**src/rtl/hls_call_controller.sv**
```systemverilog
// Caller-side driver for an HLS-generated accelerator: takes a host call request, resets and
// starts the accelerator, waits for finished or timeout, and returns result plus latency.
module hls_call_controller #(
  parameter int unsigned RST_CYCLES = 2,
  parameter int unsigned TIMEOUT    = 1000,
  parameter int unsigned CYC_W      = 16
) (
  input  logic             clk,
  input  logic             reset,
  input  logic             req_valid,
  output logic             req_ready,
  output logic             rsp_valid,
  input  logic             rsp_ready,
  output logic [31:0]      rsp_data,
  output logic [CYC_W-1:0] rsp_cycles,
  output logic             rsp_timeout,
  output logic             busy,
  output logic             acc_reset,
  output logic             acc_start,
  input  logic             acc_finished,
  input  logic [31:0]      acc_return_val
);

  localparam int unsigned RcW = (RST_CYCLES > 1) ? $clog2(RST_CYCLES) : 1;
  localparam logic [RcW-1:0]   RstLoad     = RcW'(RST_CYCLES - 1);
  localparam logic [CYC_W-1:0] TimeoutLast = CYC_W'(TIMEOUT - 1);
  localparam logic [CYC_W-1:0] TimeoutVal  = CYC_W'(TIMEOUT);

  typedef enum logic [2:0] {StIdle, StRstAcc, StStart, StWait, StResp} state_e;

  state_e           state_q, state_d;
  logic [RcW-1:0]   rst_cnt_q, rst_cnt_d;
  logic [CYC_W-1:0] cyc_q, cyc_d;
  logic             rsp_valid_q, rsp_valid_d;
  logic [31:0]      rsp_data_q, rsp_data_d;
  logic [CYC_W-1:0] rsp_cycles_q, rsp_cycles_d;
  logic             rsp_timeout_q, rsp_timeout_d;
  logic             busy_q, busy_d;
  logic             acc_reset_q, acc_reset_d;
  logic             acc_start_q, acc_start_d;
  logic             accept;
  logic             wait_last;

  assign req_ready = (state_q == StIdle) && !reset;
  assign accept    = req_valid && req_ready;
  assign wait_last = (cyc_q == TimeoutLast);

  always_ff @(posedge clk) begin
    if (reset) begin
      state_q <= StIdle;
    end else begin
      state_q <= state_d;
    end
  end

  always_comb begin
    state_d = state_q;
    unique case (state_q)
      StIdle:   if (accept) state_d = StRstAcc;
      StRstAcc: if (rst_cnt_q == '0) state_d = StStart;
      StStart:  state_d = StWait;
      StWait:   if (acc_finished || wait_last) state_d = StResp;
      StResp:   if (rsp_ready) state_d = StIdle;
      default:  state_d = StIdle;
    endcase
  end

  // Output registers are loaded from the next state so every output is a flop.
  always_comb begin
    acc_reset_d   = 1'b1;
    acc_start_d   = 1'b0;
    busy_d        = (state_d != StIdle);
    rst_cnt_d     = rst_cnt_q;
    cyc_d         = cyc_q;
    rsp_valid_d   = rsp_valid_q;
    rsp_data_d    = rsp_data_q;
    rsp_cycles_d  = rsp_cycles_q;
    rsp_timeout_d = rsp_timeout_q;

    unique case (state_d)
      StStart: begin
        acc_reset_d = 1'b0;
        acc_start_d = 1'b1;
      end
      StWait:  acc_reset_d = 1'b0;
      default: ;
    endcase

    unique case (state_q)
      StIdle: begin
        if (accept) rst_cnt_d = RstLoad;
      end
      StRstAcc: begin
        if (rst_cnt_q != '0) rst_cnt_d = rst_cnt_q - 1'b1;
      end
      StStart: begin
        cyc_d = '0;
      end
      StWait: begin
        // Finished wins over timeout, so a finish on the last permitted cycle is a success.
        if (acc_finished) begin
          rsp_data_d    = acc_return_val;
          rsp_cycles_d  = cyc_q;
          rsp_timeout_d = 1'b0;
          rsp_valid_d   = 1'b1;
        end else if (wait_last) begin
          rsp_data_d    = '0;
          rsp_cycles_d  = TimeoutVal;
          rsp_timeout_d = 1'b1;
          rsp_valid_d   = 1'b1;
        end else begin
          cyc_d = cyc_q + 1'b1;
        end
      end
      StResp: begin
        if (rsp_ready) rsp_valid_d = 1'b0;
      end
      default: ;
    endcase
  end

  always_ff @(posedge clk) begin
    if (reset) begin
      rst_cnt_q     <= '0;
      cyc_q         <= '0;
      rsp_valid_q   <= 1'b0;
      rsp_data_q    <= '0;
      rsp_cycles_q  <= '0;
      rsp_timeout_q <= 1'b0;
      busy_q        <= 1'b0;
      acc_reset_q   <= 1'b1;
      acc_start_q   <= 1'b0;
    end else begin
      rst_cnt_q     <= rst_cnt_d;
      cyc_q         <= cyc_d;
      rsp_valid_q   <= rsp_valid_d;
      rsp_data_q    <= rsp_data_d;
      rsp_cycles_q  <= rsp_cycles_d;
      rsp_timeout_q <= rsp_timeout_d;
      busy_q        <= busy_d;
      acc_reset_q   <= acc_reset_d;
      acc_start_q   <= acc_start_d;
    end
  end

  assign rsp_valid   = rsp_valid_q;
  assign rsp_data    = rsp_data_q;
  assign rsp_cycles  = rsp_cycles_q;
  assign rsp_timeout = rsp_timeout_q;
  assign busy        = busy_q;
  assign acc_reset   = acc_reset_q;
  assign acc_start   = acc_start_q;

endmodule

```
**config.mk**
```make
export PLATFORM = asap7
export DESIGN_NAME = hls_call_controller
export DESIGN_NICKNAME = d
export VERILOG_FILES = /design/src/rtl/hls_call_controller.sv
export SDC_FILE = /design/constraint.sdc
export NUM_CORES = 1
export LEC_CHECK = 0
export BUFFER_PORTS_ARGS = -buffer_cell BUFx2_ASAP7_75t_R
export CELL_PAD_IN_SITES_DETAIL_PLACEMENT = 1
export CELL_PAD_IN_SITES_GLOBAL_PLACEMENT = 2
export CORE_ASPECT_RATIO = 2
export CORE_MARGIN = 1
export CORE_UTILIZATION = 31
export CORNER = TC
export DETAILED_ROUTE_END_ITERATION = 7
export PLACE_DENSITY = 0.75
export SYNTH_ARGS = -nofsm -noshare
export SYNTH_HDL_FRONTEND = slang
export SYNTH_SLANG_ARGS = --single-unit
```
**constraint.sdc**
```tcl
# times in ps, capacitances in fF
create_clock -name clk -period 270 [get_ports clk]
set_input_delay 0 -clock clk [delete_from_list [all_inputs] [get_ports clk]]
set_output_delay 0 -clock clk [all_outputs]
set_load 5 [all_outputs]
```
**asap7_excerpts/config.mk**
```make
# Some lines of asap7/config.mk
# A value set with ?= is a default, which the design's own settings replace.
export DONT_USE_CELLS          = *x1p*_ASAP7* *xp*_ASAP7*
export DONT_USE_CELLS          += SDF* ICG*
export MIN_ROUTING_LAYER       ?= M2
export MIN_CLK_ROUTING_LAYER   ?= M4
export MAX_ROUTING_LAYER       ?= M7
```
**asap7_excerpts/tech.lef**
```lef
# Some lines of asap7/lef/asap7_tech_1x_201209.lef
LAYER M2
  TYPE ROUTING ;
  DIRECTION HORIZONTAL ;
  WIDTH 0.018 ;
  PITCH 0.045 0.036 ;
END M2
LAYER M3
  TYPE ROUTING ;
  DIRECTION VERTICAL ;
  PITCH 0.036 ;
  WIDTH 0.018 ;
END M3
LAYER M4
  TYPE ROUTING ;
  DIRECTION HORIZONTAL ;
  PITCH 0.048 ;
  WIDTH 0.024 ;
END M4
LAYER M5
  TYPE ROUTING ;
  DIRECTION VERTICAL ;
  PITCH 0.048 ;
  WIDTH 0.024 ;
END M5
LAYER M6
  TYPE ROUTING ;
  DIRECTION HORIZONTAL ;
  PITCH 0.064 ;
  WIDTH 0.032 ;
END M6
LAYER M7
  TYPE ROUTING ;
  DIRECTION VERTICAL ;
  PITCH 0.064 ;
  WIDTH 0.032 ;
  TYPE ROUTING ;
  DIRECTION VERTICAL ;
END M7
# Some lines of asap7/lef/asap7sc7p5t_28_R_1x_220121a.lef
SITE asap7sc7p5t
  CLASS CORE ;
  SIZE 0.054 BY 0.270 ;
END asap7sc7p5t
```
**asap7_excerpts/setRC.tcl**
```tcl
# Some lines of asap7/setRC.tcl
# kohm/um and fF/um, for estimates until the routed wires are extracted.
set_layer_rc -layer M2 -resistance 4.62311E-02 -capacitance 1.84542E-01
set_layer_rc -layer M3 -resistance 3.63251E-02 -capacitance 1.53955E-01
set_layer_rc -layer M4 -resistance 2.03083E-02 -capacitance 1.89434E-01
set_layer_rc -layer M5 -resistance 1.93005E-02 -capacitance 1.71593E-01
set_layer_rc -layer M6 -resistance 1.18619E-02 -capacitance 1.76146E-01
set_layer_rc -layer M7 -resistance 1.25311E-02 -capacitance 1.47030E-01
set_wire_rc -signal -resistance 3.23151E-02 -capacitance 1.73323E-01
set_wire_rc -clock -resistance 5.13971E-02 -capacitance 1.44549E-01
```
**asap7_excerpts/cells.lib**
```liberty
/* Excerpt of the cell library that the flow read, with its values unchanged. It holds, for a
   selection of cell families, the type with the most total area after synthesis (run 1). It also
   covers part of the worst setup path after layout (run 1). Some of that path's arcs have their
   delay table, with only the index points near the path's slews and loads. Of an arc's conditions,
   only those that set its delay on the path are kept. Units and nominal conditions, the same in
   each file, are given once. Everything else is left out. */
/* asap7/lib/NLDM/asap7sc7p5t_AO_RVT_TT_nldm_211120.lib.gz */
library (asap7sc7p5t_AO_RVT_TT_nldm_211120) {
  delay_model : table_lookup;
  capacitive_load_unit (1,ff);
  leakage_power_unit : "1pW";
  time_unit : "1ps";
  voltage_unit : "1V";
  input_threshold_pct_fall : 50;
  input_threshold_pct_rise : 50;
  nom_temperature : 25;
  nom_voltage : 0.7;
  output_threshold_pct_fall : 50;
  output_threshold_pct_rise : 50;
  slew_lower_threshold_pct_fall : 10;
  slew_lower_threshold_pct_rise : 10;
  slew_upper_threshold_pct_fall : 90;
  slew_upper_threshold_pct_rise : 90;
  operating_conditions (PVT_0P7V_25C) {
    process : 1;
    temperature : 25;
    voltage : 0.7;
  }
  cell (AOI21x1_ASAP7_75t_R) {
    area : 0.11664;
    leakage_power () {
      value : 126.959;
    }
    pin (Y) {
      direction : output;
      function : "(!A1 * !B) + (!A2 * !B)";
      max_capacitance : 23.04;
    }
    pin (A1) {
      direction : input;
      capacitance : 1.11252;
    }
    pin (A2) {
      direction : input;
      capacitance : 0.963289;
    }
    pin (B) {
      direction : input;
      capacitance : 1.13437;
    }
  }
}
/* asap7/lib/NLDM/asap7sc7p5t_INVBUF_RVT_TT_nldm_220122.lib.gz */
library (asap7sc7p5t_INVBUF_RVT_TT_nldm_211120) {
  lu_table_template (delay_template_7x7_x1) {
    variable_1 : input_net_transition;
    variable_2 : total_output_net_capacitance;
  }
  cell (BUFx3_ASAP7_75t_R) {
    area : 0.08748;
    pin (Y) {
      direction : output;
      function : "A";
      max_capacitance : 92.16;
      timing () {
        related_pin : "A";
        timing_sense : positive_unate;
        timing_type : combinational;
        cell_fall (delay_template_7x7_x1) {
          index_1 ("10, 20, 40");
          index_2 ("1.44, 2.88, 5.76");
          values ( \
            "18.3329, 20.5664, 24.3236", \
            "22.0225, 24.2364, 27.9728", \
            "28.2286, 30.5576, 34.4179" \
          );
        }
      }
    }
    pin (A) {
      direction : input;
      capacitance : 0.62959;
    }
  }
}
/* asap7/lib/NLDM/asap7sc7p5t_SEQ_RVT_TT_nldm_220123.lib */
library (asap7sc7p5t_SEQ_RVT_TT_nldm_220123) {
  lu_table_template (delay_template_7x7) {
    variable_1 : input_net_transition;
    variable_2 : total_output_net_capacitance;
  }
  cell (DFFHQNx1_ASAP7_75t_R) {
    area : 0.2916;
    leakage_power () {
      value : 229.737;
    }
    pin (QN) {
      direction : output;
      function : "IQN";
      max_capacitance : 46.08;
      timing () {
        related_pin : "CLK";
        timing_sense : non_unate;
        timing_type : rising_edge;
        cell_fall (delay_template_7x7) {
          index_1 ("20, 40, 80");
          index_2 ("0.72, 1.44, 2.88, 5.76");
          values ( \
            "50.4067, 55.6394, 63.9543, 76.3841", \
            "56.0443, 61.2689, 69.5821, 82.014", \
            "63.7522, 69.0054, 77.3232, 89.7627" \
          );
        }
      }
    }
    pin (CLK) {
      direction : input;
      capacitance : 0.474736;
    }
    pin (D) {
      direction : input;
      capacitance : 0.558822;
    }
    ff (IQN,IQNN) {
      clocked_on : "CLK";
      next_state : "!D";
    }
  }
}
/* asap7/lib/NLDM/asap7sc7p5t_SIMPLE_RVT_TT_nldm_211120.lib.gz */
library (asap7sc7p5t_SIMPLE_RVT_TT_nldm_211120) {
  lu_table_template (delay_template_7x7_x1) {
    variable_1 : input_net_transition;
    variable_2 : total_output_net_capacitance;
  }
  cell (AND2x2_ASAP7_75t_R) {
    area : 0.08748;
    pin (Y) {
      direction : output;
      function : "(A * B)";
      max_capacitance : 92.16;
      timing () {
        related_pin : "B";
        timing_sense : positive_unate;
        timing_type : combinational;
        cell_rise (delay_template_7x7_x1) {
          index_1 ("5, 10");
          index_2 ("1.44, 2.88");
          values ( \
            "19.3874, 22.9997", \
            "21.042, 24.6474" \
          );
        }
      }
    }
    pin (A) {
      direction : input;
      capacitance : 0.483326;
    }
    pin (B) {
      direction : input;
      capacitance : 0.526322;
    }
  }
  cell (NAND2x1_ASAP7_75t_R) {
    area : 0.08748;
    leakage_power () {
      value : 91.2355;
    }
    pin (Y) {
      direction : output;
      function : "(!A) + (!B)";
      max_capacitance : 46.08;
    }
    pin (A) {
      direction : input;
      capacitance : 0.990183;
    }
    pin (B) {
      direction : input;
      capacitance : 0.990331;
    }
  }
  cell (OR3x1_ASAP7_75t_R) {
    area : 0.08748;
    pin (Y) {
      direction : output;
      function : "(A) + (B) + (C)";
      max_capacitance : 46.08;
      timing () {
        related_pin : "A";
        timing_sense : positive_unate;
        timing_type : combinational;
        cell_fall (delay_template_7x7_x1) {
          index_1 ("5, 10");
          index_2 ("1.44, 2.88, 5.76");
          values ( \
            "29.3404, 35.2803, 45.5561", \
            "30.3813, 36.3023, 46.604" \
          );
        }
      }
      timing () {
        related_pin : "C";
        timing_sense : positive_unate;
        timing_type : combinational;
        cell_fall (delay_template_7x7_x1) {
          index_1 ("20, 40");
          index_2 ("1.44, 2.88");
          values ( \
            "34.7543, 40.6799", \
            "38.4776, 44.4442" \
          );
        }
      }
    }
    pin (A) {
      direction : input;
      capacitance : 0.591509;
    }
    pin (B) {
      direction : input;
      capacitance : 0.553062;
    }
    pin (C) {
      direction : input;
      capacitance : 0.553348;
    }
  }
  cell (XOR2x2_ASAP7_75t_R) {
    area : 0.16038;
    pin (Y) {
      direction : output;
      function : "(A * !B) + (!A * B)";
      max_capacitance : 92.16;
      timing () {
        related_pin : "A";
        timing_sense : negative_unate;
        timing_type : combinational;
        when : "B";
        cell_rise (delay_template_7x7_x1) {
          index_1 ("20, 40");
          index_2 ("1.44, 2.88");
          values ( \
            "37.0541, 40.8184", \
            "42.2355, 46.0374" \
          );
        }
      }
    }
    pin (A) {
      direction : input;
      capacitance : 0.920837;
    }
    pin (B) {
      direction : input;
      capacitance : 0.972031;
    }
  }
}
```
# The excerpt's cells in the synthesized netlist (run 1)

Cells by type:

| cell type                     | count | area (µm²) |
|---|---|---|
| DFFHQNx1                      | 73    | 21.287 |
| AOI21x1                       | 45    | 5.249 |
| NAND2x1                       | 37    | 3.237 |
| OR3x1                         | 19    | 1.662 |
| AND2x2                        | 9     | 0.787 |
| XOR2x2                        | 3     | 0.481 |
| BUFx3                         | 3     | 0.262 |
| types not in the excerpt (20) | 197   | 15.936 |
| total                         | 386   | 48.901 |

# Worst setup path after layout (run 1), arc by arc

Loads are pin plus wire capacitance. Wire resistance can move a delay away from a plain table lookup.

Path type: flip-flop to flip-flop
Clock arrival at the launching flip-flop: 62.0 ps

Arc by arc:

| cell type | timing arc | edges        | wire delay to the input (ps) | input slew (ps) | fanout | load (fF) | arc delay (ps) |
|---|---|---|---|---|---|---|---|
| DFFHQNx1  | CLK -> QN  | rise -> fall | 0.0                          | 21.1            | 3      | 2.10      | 59.7 |
| OR4x1     | A -> Y     | fall -> fall | 0.1                          | 30.2            | 3      | 2.47      | 46.4 |
| OR3x1     | C -> Y     | fall -> fall | 0.5                          | 27.0            | 3      | 2.25      | 39.3 |
| BUFx3     | A -> Y     | fall -> fall | 0.2                          | 23.0            | 2      | 1.53      | 23.1 |
| OR3x1     | A -> Y     | fall -> fall | 0.1                          | 8.5             | 4      | 3.50      | 38.0 |
| XOR2x2    | A -> Y     | fall -> rise | 0.4                          | 31.5            | 1      | 0.75      | 38.2 |
| AND2x2    | B -> Y     | rise -> rise | 0.1                          | 9.9             | 1      | 0.60      | 18.9 |

Arrival: 327.0 ps
Data required time: 322.0 ps
Path slack: -5.0 ps

==> reports/results.ini, run 1 <==
[status]
status = finished, violations left
failed_checks = negative setup slack

[clock_tree]
clock-sinks = 73
clkTransAtPathRegs_ps = 21
cts_made_buffers = 9
cts_tree = done
cts_root_buf = BUFx4
clk_latency_ps = 63
cts_max_level = 3
clk_path_buf_depth = 2

[power]
switching_power_uw = 193
peakVddDrop_uv = 2540
power.share.combinational_pct = 21.7
power.share.switching_pct = 28.0
p_seq_share_pct = 50.3
p_per_area_nw_per_um2 = 9690
cell_internal_pwr_uw = 494
p_clk_share_pct = 27.9
p_leak_nw = 71.5
finalPower_uw = 687

[yosys]
netlist_area_sq_um = 48.9
synth-seq-cells = 73
ys_warn_count = 1
yosys.area.top_type = DFFHQNx1
syn_avg_cell_area_sq_um = 0.127
synth_area_leaders = DFFHQNx1 44%, AOI21x1 11%, AO21x1 8.4%
synth_fp_nets = 423
netlist_instances = 386
ys_seq_area_share_pct = 43.5
synth_top_area_share_pct = 43.5
synth_cell_types = 27

[global_routing]
track_usage_pct = 7.18
grt_start_max_net_pins = 46
grt_first_pass_wirelength_um = 1980
grt.overflow.total = 0
grt_pass1_vias = 4297

[detailed_routing]
drt_pass1_iterations = 3
wl_m4_um = 46
ant_nets = 0
wl_m3_um = 703
via_count = 4111
post-route-drc-count = 0
highest_layer = M5
drtIter0Drc = 94
wire_per_inst_um = 1.67
m2_length_um = 421
routed_wl_um = 1240
viasPerCell = 5.53

[die]
start_util_pct = 31.7
core-area_sq_um = 154
fp-row-count = 65
die_w_um = 10.9
die_area_sq_um = 215
pin_count = 91
chipHeight_um = 19.8

[final_layout]
nNetsFinal = 648
diodes = 0
area_growth_syn_to_layout_pct = 45.0
nFillCells = 1131
final_util_pct = 45.9
fin_area_sq_um = 70.9
layout-drive-gt1-share_pct = 45.8

[critical_path]
slowest_delay_ps = 60
cp_top_family = simple AND/OR/NAND/NOR gates
cp_slowest_cell = DFFHQNx1
crit_cells = 6
critical_path_class = reg -> reg
worstPathArrival_ps = 327
r2r_end = cyc_q[7]
startpoint = cyc_q[2]
cp_data_required_time_ps = 322
path_buf_inv = 1
worstPathMaxFanout = 4
crit_end = cyc_q[7]
endpoint_kind = register
reg2reg_depth = 6
crit_top_cell = OR3x1
path_cells = OR4x1, OR3x1, BUFx3, OR3x1, XOR2x2, AND2x2
worstReg2RegStart = cyc_q[2]
start_kind = register
reg2reg_slack_ps = -5

[timing]
maxSlewViolCount = 0
setup_viol = 22
worst_hold_slack_ps = 4.71
fmax_ghz = 3.64
fin_ws_ps = -5.03
tightestPinTransition_ps = 145
fin_crit_sh_pct = 102
period_needed_ps = 275
max_slew_margin_pct = 54.7
clock_skew_ps = 4.08
rsz0062_at_grt = true
hold_viol = 0

[placed_design]
io_buffers = 90
dpl_cell_area_sq_um = 60.8
dp_hpwl_um = 883
pre_cts_ws_ps = -26.6
routabilityCongestion = 0.505

[hold_path]
holdCritPathClass = in -> reg

[job]
maxCapViolCount = 0

[timing repair]
action	4_1_cts	5_1_grt
endpoints found under the setup margin	60	53
hold endpoints to repair	45	0
setup buffers	5	3
resized for setup	3	1
pin swaps	13	13
hold buffers	107	0
[area by class of cell]
cell class	instances	area, sq um	share of cell area (%)
timing repair buffer	239	18.7	26.3
multi-input combinational	222	22.8	32.2
clock buffer	13	1.39	1.95
sequential	73	21.3	30.0
tap	130	3.79	5.35
inverter	66	2.90	4.09
[worst min-delay path by stage]
stage                       startpoint      endpoint  slack, ps  cells past startpoint
floorplan           acc_return_val[29]  rsp_data[29]         10                      2
CTS                          req_valid          busy          3                      4
global route                 req_valid          busy          2                      4
finish                       req_valid          busy          5                      4
global placement     acc_return_val[6]   rsp_data[6]         28                      3
detailed placement  acc_return_val[23]  rsp_data[23]         29                      3
[cells in the mapped netlist (all sizes together)]
| master | n |
|---|---|
| DFFHQN | 73 |
| XOR2 | 3 |
| INV | 66 |
| AND2 | 9 |
| OA21 | 5 |
| AOI221 | 6 |
| BUF | 25 |
| AND5 | 1 |
| OR2 | 3 |
| AOI21 | 45 |
| OR3 | 19 |
| AND4 | 1 |
| NAND2 | 37 |
| AO21 | 47 |
| OAI21 | 13 |
| OR4 | 11 |
| AO211 | 1 |
| AND3 | 9 |
| OR5 | 2 |
| AOI211 | 1 |
| OA211 | 3 |
| NOR2 | 5 |
| XNOR2 | 1 |
[registers in the layout, summed over array words and instances, names as in the netlist]
register     cells
state_q          3
rsp_cycles      16
rsp_valid        1
busy             1
acc_reset        1
acc_start        1
rst_cnt_q        1
cyc_q           16
rsp_timeout      1
rsp_data        32
[metrics by stage]
stage	std cells	setup TNS, ps
after CTS	740	-29.4
after global placement	615	-124
after floorplan	386	-533
after global routing	743	-216
final	743	-39.7
after detailed placement	615	-177
[kinds of logic after synthesis]
group	after synthesis	share of synthesized area, %
AO/OA/AOI/OAI	121	27.3
AND/OR/NAND/NOR	97	17.9
buffers and inverters	91	9.87
flip-flops	73	43.5
XOR/XNOR	4	1.31
[cell usage in the layout, fill, tap and decap left out, types with 2 or more instances in the layout]
master and n:
OR5x1 2, NAND2x1 36, AO21x1 47, BUFx6f 6, BUFx2 199, AND2x2 9
AOI221x1 6, OA21x2 5, OR3x1 19, OR4x1 10, BUFx10 2, OR2x2 3
DFFHQNx1 73, NOR2x1 5, INVx1 65, BUFx3 34, AOI21x1 45, XOR2x2 3
OAI21x1 13, BUFx4 9, AND3x1 8, OA211x2 3
[layer usage]
| layer | up-vias | track usage [%] |
|---|---|---|
| M6 | 0 | 0 |
| M7 | - | 0 |
| M1 | 1716 | - |
| M3 | 149 | 17.3 |
| M4 | 68 | 1.65 |
| M5 | 0 | 3.04 |
| M2 | 2178 | 12.5 |
[worst register-to-register path, delay by kind of cell, from the launching register on]
family | cells | stage delay [ps]
flops | 1 | 60
buf+inv | 1 | 23
xor+xnor | 1 | 39
simple gates | 4 | 143
[power groups by stage]
stage	registers, mW	logic, mW	clock network, mW
after CTS	0.346	0.150	0.197
after global placement	0.359	0.127	0
final	0.346	0.149	0.192
after floorplan	0.359	0.0873	0
after detailed placement	0.360	0.127	0
after global routing	0.346	0.156	0.205
Note: power is estimated with default switching activity, not from simulation.
==> inputs of run 2 (changes only) <==
Settings changed: ABC_AREA from default to 1, BUFFER_PORTS_ARGS -buffer_cell BUFx2_ASAP7_75t_R to -buffer_cell BUFx4_ASAP7_75t_R.
==> run 2 against run 1 <==
Compared with the run above: the flow still finishes with violations (negative setup slack); synthesized cell count up 15%; via count grew 1.4%; clock-buffer cell count did not move; largest cell class unchanged; largest power group unchanged.
==> reports/results.ini, run 2 <==
[global_routing]
track_usage_pct = 7.19  ; about the same
grt_first_pass_wirelength_um = 2070  ; +4.3%
grt.overflow.total = 0  ; unchanged
grt_pass1_vias = 4407  ; +2.6%
grt_start_max_net_pins = 56  ; +22%

[yosys]
yosys.area.top_type = DFFHQNx1
synth_fp_nets = 481  ; +14%
ys_async_sr_fraction_pct = 0  ; unchanged
synth_cell_types = 24  ; -11%
ys_seq_area_share_pct = 40.5  ; -3.0 points
netlist_instances = 444  ; +15%
synth_top_area_share_pct = 40.5  ; -3.0 points
ys_warn_count = 1  ; unchanged
synth_area_leaders = DFFHQNx1 41%, NOR2x1 12%, OA21x2 9.3%
netlist_area_sq_um = 52.5  ; +7.4%
synth-seq-cells = 73  ; unchanged
synth_top_cells_by_count = 83 x INVx1, 75 x NOR2x1, 73 x DFFHQNx1, 48 x OA21x2, 39 x AND3x1
synth_ff_type = DFFHQNx1
syn_avg_cell_area_sq_um = 0.118  ; -6.6%
yosysMostFrequentCell = INVx1

[timing]
period_needed_ps = 274  ; -1.06 ps
rsz0062_at_grt = true
fin_ws_ps = -3.97  ; +1.06 ps
clock_skew_ps = 4.45  ; +0.371 ps
hold_viol = 0  ; unchanged
maxSlewViolCount = 0  ; unchanged
fmax_ghz = 3.65  ; +0.39%
tightestPinTransition_ps = 84.4  ; -60.5 ps
fin_crit_sh_pct = 101  ; -0.39 points
setup_viol = 39  ; +77%
worst_hold_slack_ps = 9.49  ; +4.78 ps
max_slew_margin_pct = 73.6  ; +19 points

[placed_design]
routabilityCongestion = 0.526  ; +4.1%
dpl_cell_area_sq_um = 66.7  ; +9.7%
io_buffers = 90  ; unchanged
post-place-cells = 678  ; +10%
dp_hpwl_um = 976  ; +11%

[final_layout]
layout-drive-gt1-share_pct = 46.6  ; +0.73 points
final_cells = 776  ; +4.4%
largest_register_ff_count = 32  ; unchanged
nFillCells = 1160  ; +2.6%
diodes = 0  ; unchanged
final_util_pct = 45.9  ; about the same
fin_area_sq_um = 75.7  ; +6.8%
area_growth_syn_to_layout_pct = 44.1
layout_commonest_cell = BUFx4
layout_common_cells = 100 x BUFx4, 82 x INVx1, 73 x NOR2x1, 73 x DFFHQNx1, 71 x BUFx2
nNetsFinal = 674  ; +4.0%

[clock_tree]
clkTransAtPathRegs_ps = 25  ; +3 ps
cts_tree = done
cts_made_buffers = 9  ; unchanged
cts_max_level = 3  ; unchanged
clock-sinks = 73  ; unchanged
clk_latency_ps = 64  ; about the same
clk_path_buf_depth = 2  ; unchanged
cts_root_buf = BUFx4

[detailed_routing]
via_count = 4168  ; +1.4%
post-route-drc-count = 0  ; unchanged
ant_nets = 0  ; unchanged
routed_wl_um = 1350  ; +8.9%
wire_per_inst_um = 1.74  ; +4.3%
drtIter0Drc = 48  ; -49%
wl_m3_um = 756  ; +7.5%
drt_pass1_iterations = 3  ; unchanged
viasPerCell = 5.37  ; -2.9%
wl_m4_um = 60  ; +30%
m2_length_um = 464  ; +10%

[die]
core-area_sq_um = 165  ; +6.9%
start_util_pct = 31.8  ; +0.16 points
die_area_sq_um = 229  ; +6.3%
chipHeight_um = 20.4  ; +3.3%
pin_count = 91  ; unchanged
die_w_um = 11.2  ; +3.0%
fp-row-count = 67  ; +3.1%

[critical_path]
crit_end = rsp_data[2]
cp_slowest_cell = DFFHQNx1
worstPathArrival_ps = 326  ; about the same
cp_data_required_time_ps = 322  ; about the same
path_buf_inv = 3  ; +2
slowest_delay_ps = 66  ; +7 ps
r2r_end = rsp_data[2]
start_kind = register
crit_top_cell = NOR2x2
crit_cells = 10  ; +4
reg2reg_depth = 10  ; +4
endpoint_kind = register
critical_path_class = reg -> reg
worstPathMaxFanout = 12  ; +8
worstReg2RegStart = cyc_q[0]
path_cells = NOR2x2, INVx3, NOR2x2, AND2x2, AOI21x1, NOR2x2, BUFx6f, BUFx12f, NOR2x1, OA21x2
startpoint = cyc_q[0]
cp_top_family = simple AND/OR/NAND/NOR gates
reg2reg_slack_ps = -4  ; about the same

[hold_path]
holdCritPathClass = in -> reg

[status]
status = finished, violations left
failed_checks = negative setup slack

[job]
maxCapViolCount = 0  ; unchanged

[power]
peakVddDrop_uv = 3790  ; +49%
p_leak_nw = 83.5  ; +17%
p_per_area_nw_per_um2 = 8740  ; -9.8%

run 2: cell count changes after synthesis, moves of 9 or more:
cell	before	now
OR3x1	19	9
AOI21x1	45	13
AO21x1	47	10
AND3x1	8	39
NOR2x1	5	75
OA21x2	5	48
INVx1	66	83
OR4x1	10	1
run 2: final cells by class:
| cell class | instances | area, sq um | area share (%) |
|---|---|---|---|
| clock buffers | 13 | 1.75 | 2.31 |
| clock inverters | 3 | 0.219 | 0.289 |
| inverters | 85 | 3.78 | 4.99 |
| multi-input cells | 261 | 25.2 | 33.3 |
| flip-flops and latches | 73 | 21.3 | 28.1 |
| well taps | 134 | 3.91 | 5.16 |
| repair buffers | 207 | 19.5 | 25.8 |
run 2: where the power goes:
part,switching (mW),internal [mW]
logic,0.0450,0.0468
clock network,0.115,0.127
registers,0.00232,0.325
run 2: cells by family after synthesis:
| group | Yosys count | share of synthesized area (%) |
|---|---|---|
| AND/OR/NAND/NOR | 171 | 29.4 |
| buffers and inverters | 110 | 11.7 |
| AO/OA/AOI/OAI | 88 | 17.8 |
| flip-flops | 73 | 40.5 |
| XOR/XNOR | 2 | 0.611 |
run 2: worst register-to-register path, stage delays in order, from the launching register on:
cell and delay, ps:
DFFHQNx1 66, NOR2x2 19, INVx3 13, NOR2x2 12, AND2x2 24, AOI21x1 21, NOR2x2 23, BUFx6f 25
BUFx12f 20, NOR2x1 17, OA21x2 23
run 2: how the worst min path moves through the flow:
stage	from	end	slack, ps	depth (start not counted)
6_report	reset	cyc_q[7]	9	5
5_1_grt	reset	cyc_q[7]	8	5
4_1_cts	reset	cyc_q[7]	7	5
3_5_place_dp	reset	cyc_q[9]	34	2
3_3_place_gp	reset	cyc_q[4]	34	2
2_1_floorplan	acc_return_val[0]	rsp_data[0]	24	2
run 2: timing repair:
action                                  in CTS  in global routing
endpoints found under the hold margin       45                  0
endpoints found under the setup margin      41                 53
hold buffers                                70                  0
gates resized for setup                      2                 14
pin swaps                                    0                  8
setup buffers                                0                  9
cloned                                       0                  3
run 2: metal layers:
layer | global-route usage [%] | up-vias | part of all wire, %
M7 | 0 | - | 0
M6 | 0 | 0 | 0
M5 | 2.95 | 0 | 5.0
M4 | 1.68 | 65 | 4.5
M3 | 17.0 | 137 | 56
M2 | 12.8 | 2202 | 34
M1 | - | 1764 | -
run 2: stage by stage:
stage | total power [mW] | TNS (ps) | worst slack, ps
floorplan | 0.387 | 0 | 0.0444
global placement | 0.415 | 0 | 0.390
detailed placement | 0.415 | -75.4 | -4.68
CTS | 0.665 | -84.4 | -4.97
global route | 0.682 | -554 | -13.5
finish | 0.662 | -86.5 | -3.97
==> inputs of run 3 (changes only) <==
Settings changed: CORE_UTILIZATION 31 to 32, CTS_BUF_LIST from default to BUFx4_ASAP7_75t_R BUFx8_ASAP7_75t_R, PLACE_DENSITY 0.75 to 0.77.
==> run 3 against run 2 <==
Compared with the run above: the run still ends with negative setup slack unresolved; power shrank 8.2%; flip-flop and latch count stayed put; core utilization rose by 1.3 points; setup slack lost 0.076 ps; sequential share of layout area is 0.054 points lower; die area fell by 2.7%; critical endpoint is now rsp_cycles[2]; highest routed layer unchanged.
==> reports/results.ini, run 3 (synthesized netlist as in run 2, its figures left out) <==
[status]
status = finished, violations left
failed_checks = negative setup slack

[global_routing]
track_usage_pct = 7.55  ; +0.36 points
grt_first_pass_wirelength_um = 2130  ; +3.3%
grt.overflow.total = 0  ; unchanged
grt_pass1_vias = 4433  ; +0.59%
grt_start_max_net_pins = 56  ; unchanged

[final_layout]
nNetsFinal = 674  ; unchanged
diodes = 0  ; unchanged
area_growth_syn_to_layout_pct = 44.4
largest_register_ff_count = 32  ; unchanged
layout_common_cells = 99 x BUFx4, 81 x INVx1, 73 x DFFHQNx1, 70 x NOR2x1, 68 x BUFx2
layout-drive-gt1-share_pct = 47.1  ; +0.54 points
layout_commonest_cell = BUFx4
nFillCells = 1124  ; -3.1%
final_cells = 773  ; -0.39%

[timing]
hold_viol = 0  ; unchanged
fin_crit_sh_pct = 101  ; about the same
tightestPinTransition_ps = 84.2  ; -0.195 ps
clock_skew_ps = 4.55  ; +0.105 ps
rsz0062_at_grt = true
max_slew_margin_pct = 73.7  ; about the same
period_needed_ps = 274  ; +0.0756 ps
fin_ws_ps = -4.05  ; -0.0756 ps
maxSlewViolCount = 0  ; unchanged
setup_viol = 33  ; -15%
fmax_ghz = 3.65  ; about the same

[placed_design]
routabilityCongestion = 0.517  ; -1.7%
dp_hpwl_um = 966  ; -1.1%
pre_cts_ws_ps = -3.34  ; +1.34 ps
post-place-cells = 680  ; +0.29%
io_buffers = 90  ; unchanged

[critical_path]
slowest_delay_ps = 63  ; -3 ps
cp_top_family = simple AND/OR/NAND/NOR gates
cp_data_required_time_ps = 322  ; about the same
path_cells = NOR2x1, INVx2, NOR2x2, AND2x4, AOI21x1, NOR2x2, BUFx6f, BUFx12f, NOR2x1, OA21x2
path_buf_inv = 3  ; unchanged
cp_slowest_cell = DFFHQNx1
endpoint_kind = register
critical_path_class = reg -> reg
start_kind = register
worstPathArrival_ps = 326  ; about the same
worstPathMaxFanout = 11  ; -1

[detailed_routing]
ant_nets = 0  ; unchanged
via_count = 4190  ; +0.53%
viasPerCell = 5.42  ; +0.92%
drtIter0Drc = 43  ; -10%
post-route-drc-count = 0  ; unchanged
routed_wl_um = 1370  ; +1.9%
wire_per_inst_um = 1.78  ; +2.2%
drt_pass1_iterations = 2  ; -1

[clock_tree]
cts_tree = done
clk_path_buf_depth = 2  ; unchanged
cts_max_level = 3  ; unchanged
clk_latency_ps = 64  ; about the same
clock-sinks = 73  ; unchanged
cts_root_buf = BUFx4
clkTransAtPathRegs_ps = 25  ; about the same
cts_made_buffers = 9  ; unchanged

[die]
start_util_pct = 32.7  ; +0.87 points
die_area_sq_um = 222  ; -2.7%
core-area_sq_um = 161  ; -2.7%
fp-row-count = 66  ; -1.5%
die_w_um = 11.1  ; -1.3%
chipHeight_um = 20.1  ; -1.4%
pin_count = 91  ; unchanged

[power]
p_leak_nw = 84.7  ; +1.4%
peakVddDrop_uv = 2080  ; -45%
p_per_area_nw_per_um2 = 8010  ; -8.4%

[hold_path]
holdCritPathClass = in -> reg

[job]
maxCapViolCount = 0  ; unchanged

==> run 3: changes by cell type in the layout (fill, tap and decap cells not counted), moves of 2 or more <==
| cell | before | now |
|---|---|---|
| INVx3 | 4 | 2 |
| INVx2 | 2 | 6 |
| BUFx2 | 71 | 68 |
| BUFx16f | 0 | 2 |
| BUFx12f | 4 | 1 |
| INVx4 | 0 | 2 |
| BUFx6f | 7 | 11 |
| NOR2x2 | 5 | 8 |
| NOR2x1 | 73 | 70 |
==> run 3: path summary, 6_finish.rpt <==
| path | end | depth (start not counted) | slack (ps) | start |
|---|---|---|---|---|
| worst min-delay path | cyc_q[7] | 4 | 7 | reset |
| worst min register to register | acc_start | 2 | 72 | rst_cnt_q |
| worst max-delay path | rsp_cycles[2] | 10 | -4 | cyc_q[7] |
| worst max register to register | rsp_cycles[2] | 10 | -4 | cyc_q[7] |
==> run 3: repair_timing <==
item / CTS / global route
endpoints found under the setup margin: 2 / 56
setup buffers: 0 / 7
gates resized for setup: 1 / 20
hold buffers: 68 / 0
cloned: 0 / 3
pin swaps: 0 / 13
hold endpoints to repair: 44 / 0
==> run 3: layout make-up <==
cell class | count | area, sq um | share of cell area [%]
clock inverters | 6 | 0.423 | 0.557
flip-flops and latches | 73 | 21.3 | 28.1
well taps | 132 | 3.85 | 5.07
repair buffers | 207 | 20.1 | 26.5
clock buffers | 9 | 0.919 | 1.21
inverters | 85 | 3.79 | 5.00
multi-input cells | 261 | 25.5 | 33.6
==> run 3: stage by stage <==
| stage | TNS (ps) | power [mW] | util, % | area [sq um] | hold slack [ps] |
|---|---|---|---|---|---|
| CTS | -1.34 | 0.607 | 45.8 | 73.6 | 6.98 |
| global placement | -0.466 | 0.416 | 41.8 | 67.2 | 33.2 |
| floorplan | 0 | 0.387 | - | 52.5 | 24.3 |
| detailed placement | -10.4 | 0.416 | 41.8 | 67.2 | 34.2 |
| global route | -415 | 0.624 | 47.2 | 75.8 | 7.48 |
| finish | -68.8 | 0.607 | 47.2 | 75.8 | 7.42 |
==> run 3: report_power, final <==
| group | switching [mW] | total (mW) | internal [mW] | leakage [nW] |
|---|---|---|---|---|
| combinational | 0.0456 | 0.0939 | 0.0482 | 67.2 |
| clock | 0.118 | 0.186 | 0.0678 | 1.51 |
| sequential | 0.00241 | 0.327 | 0.325 | 16.0 |
==> run 3: metal layers <==
metal  vias up  wire length, um  global-route usage [%]
M1        1763                -                       -
M2        2217              467                    13.9
M3         150              780                    17.6
M4          60               61                    1.79
M5           0               63                    2.99
M6           0                0                       0
M7           -                0                       0
==> run 3: worst reg2reg max path: stages, from the launching register on <==
cell      delay, ps
DFFHQNx1         63
NOR2x1           21
INVx2            16
NOR2x2           15
AND2x4           22
AOI21x1          19
NOR2x2           22
BUFx6f           24
BUFx12f          21
NOR2x1           18
OA21x2           22
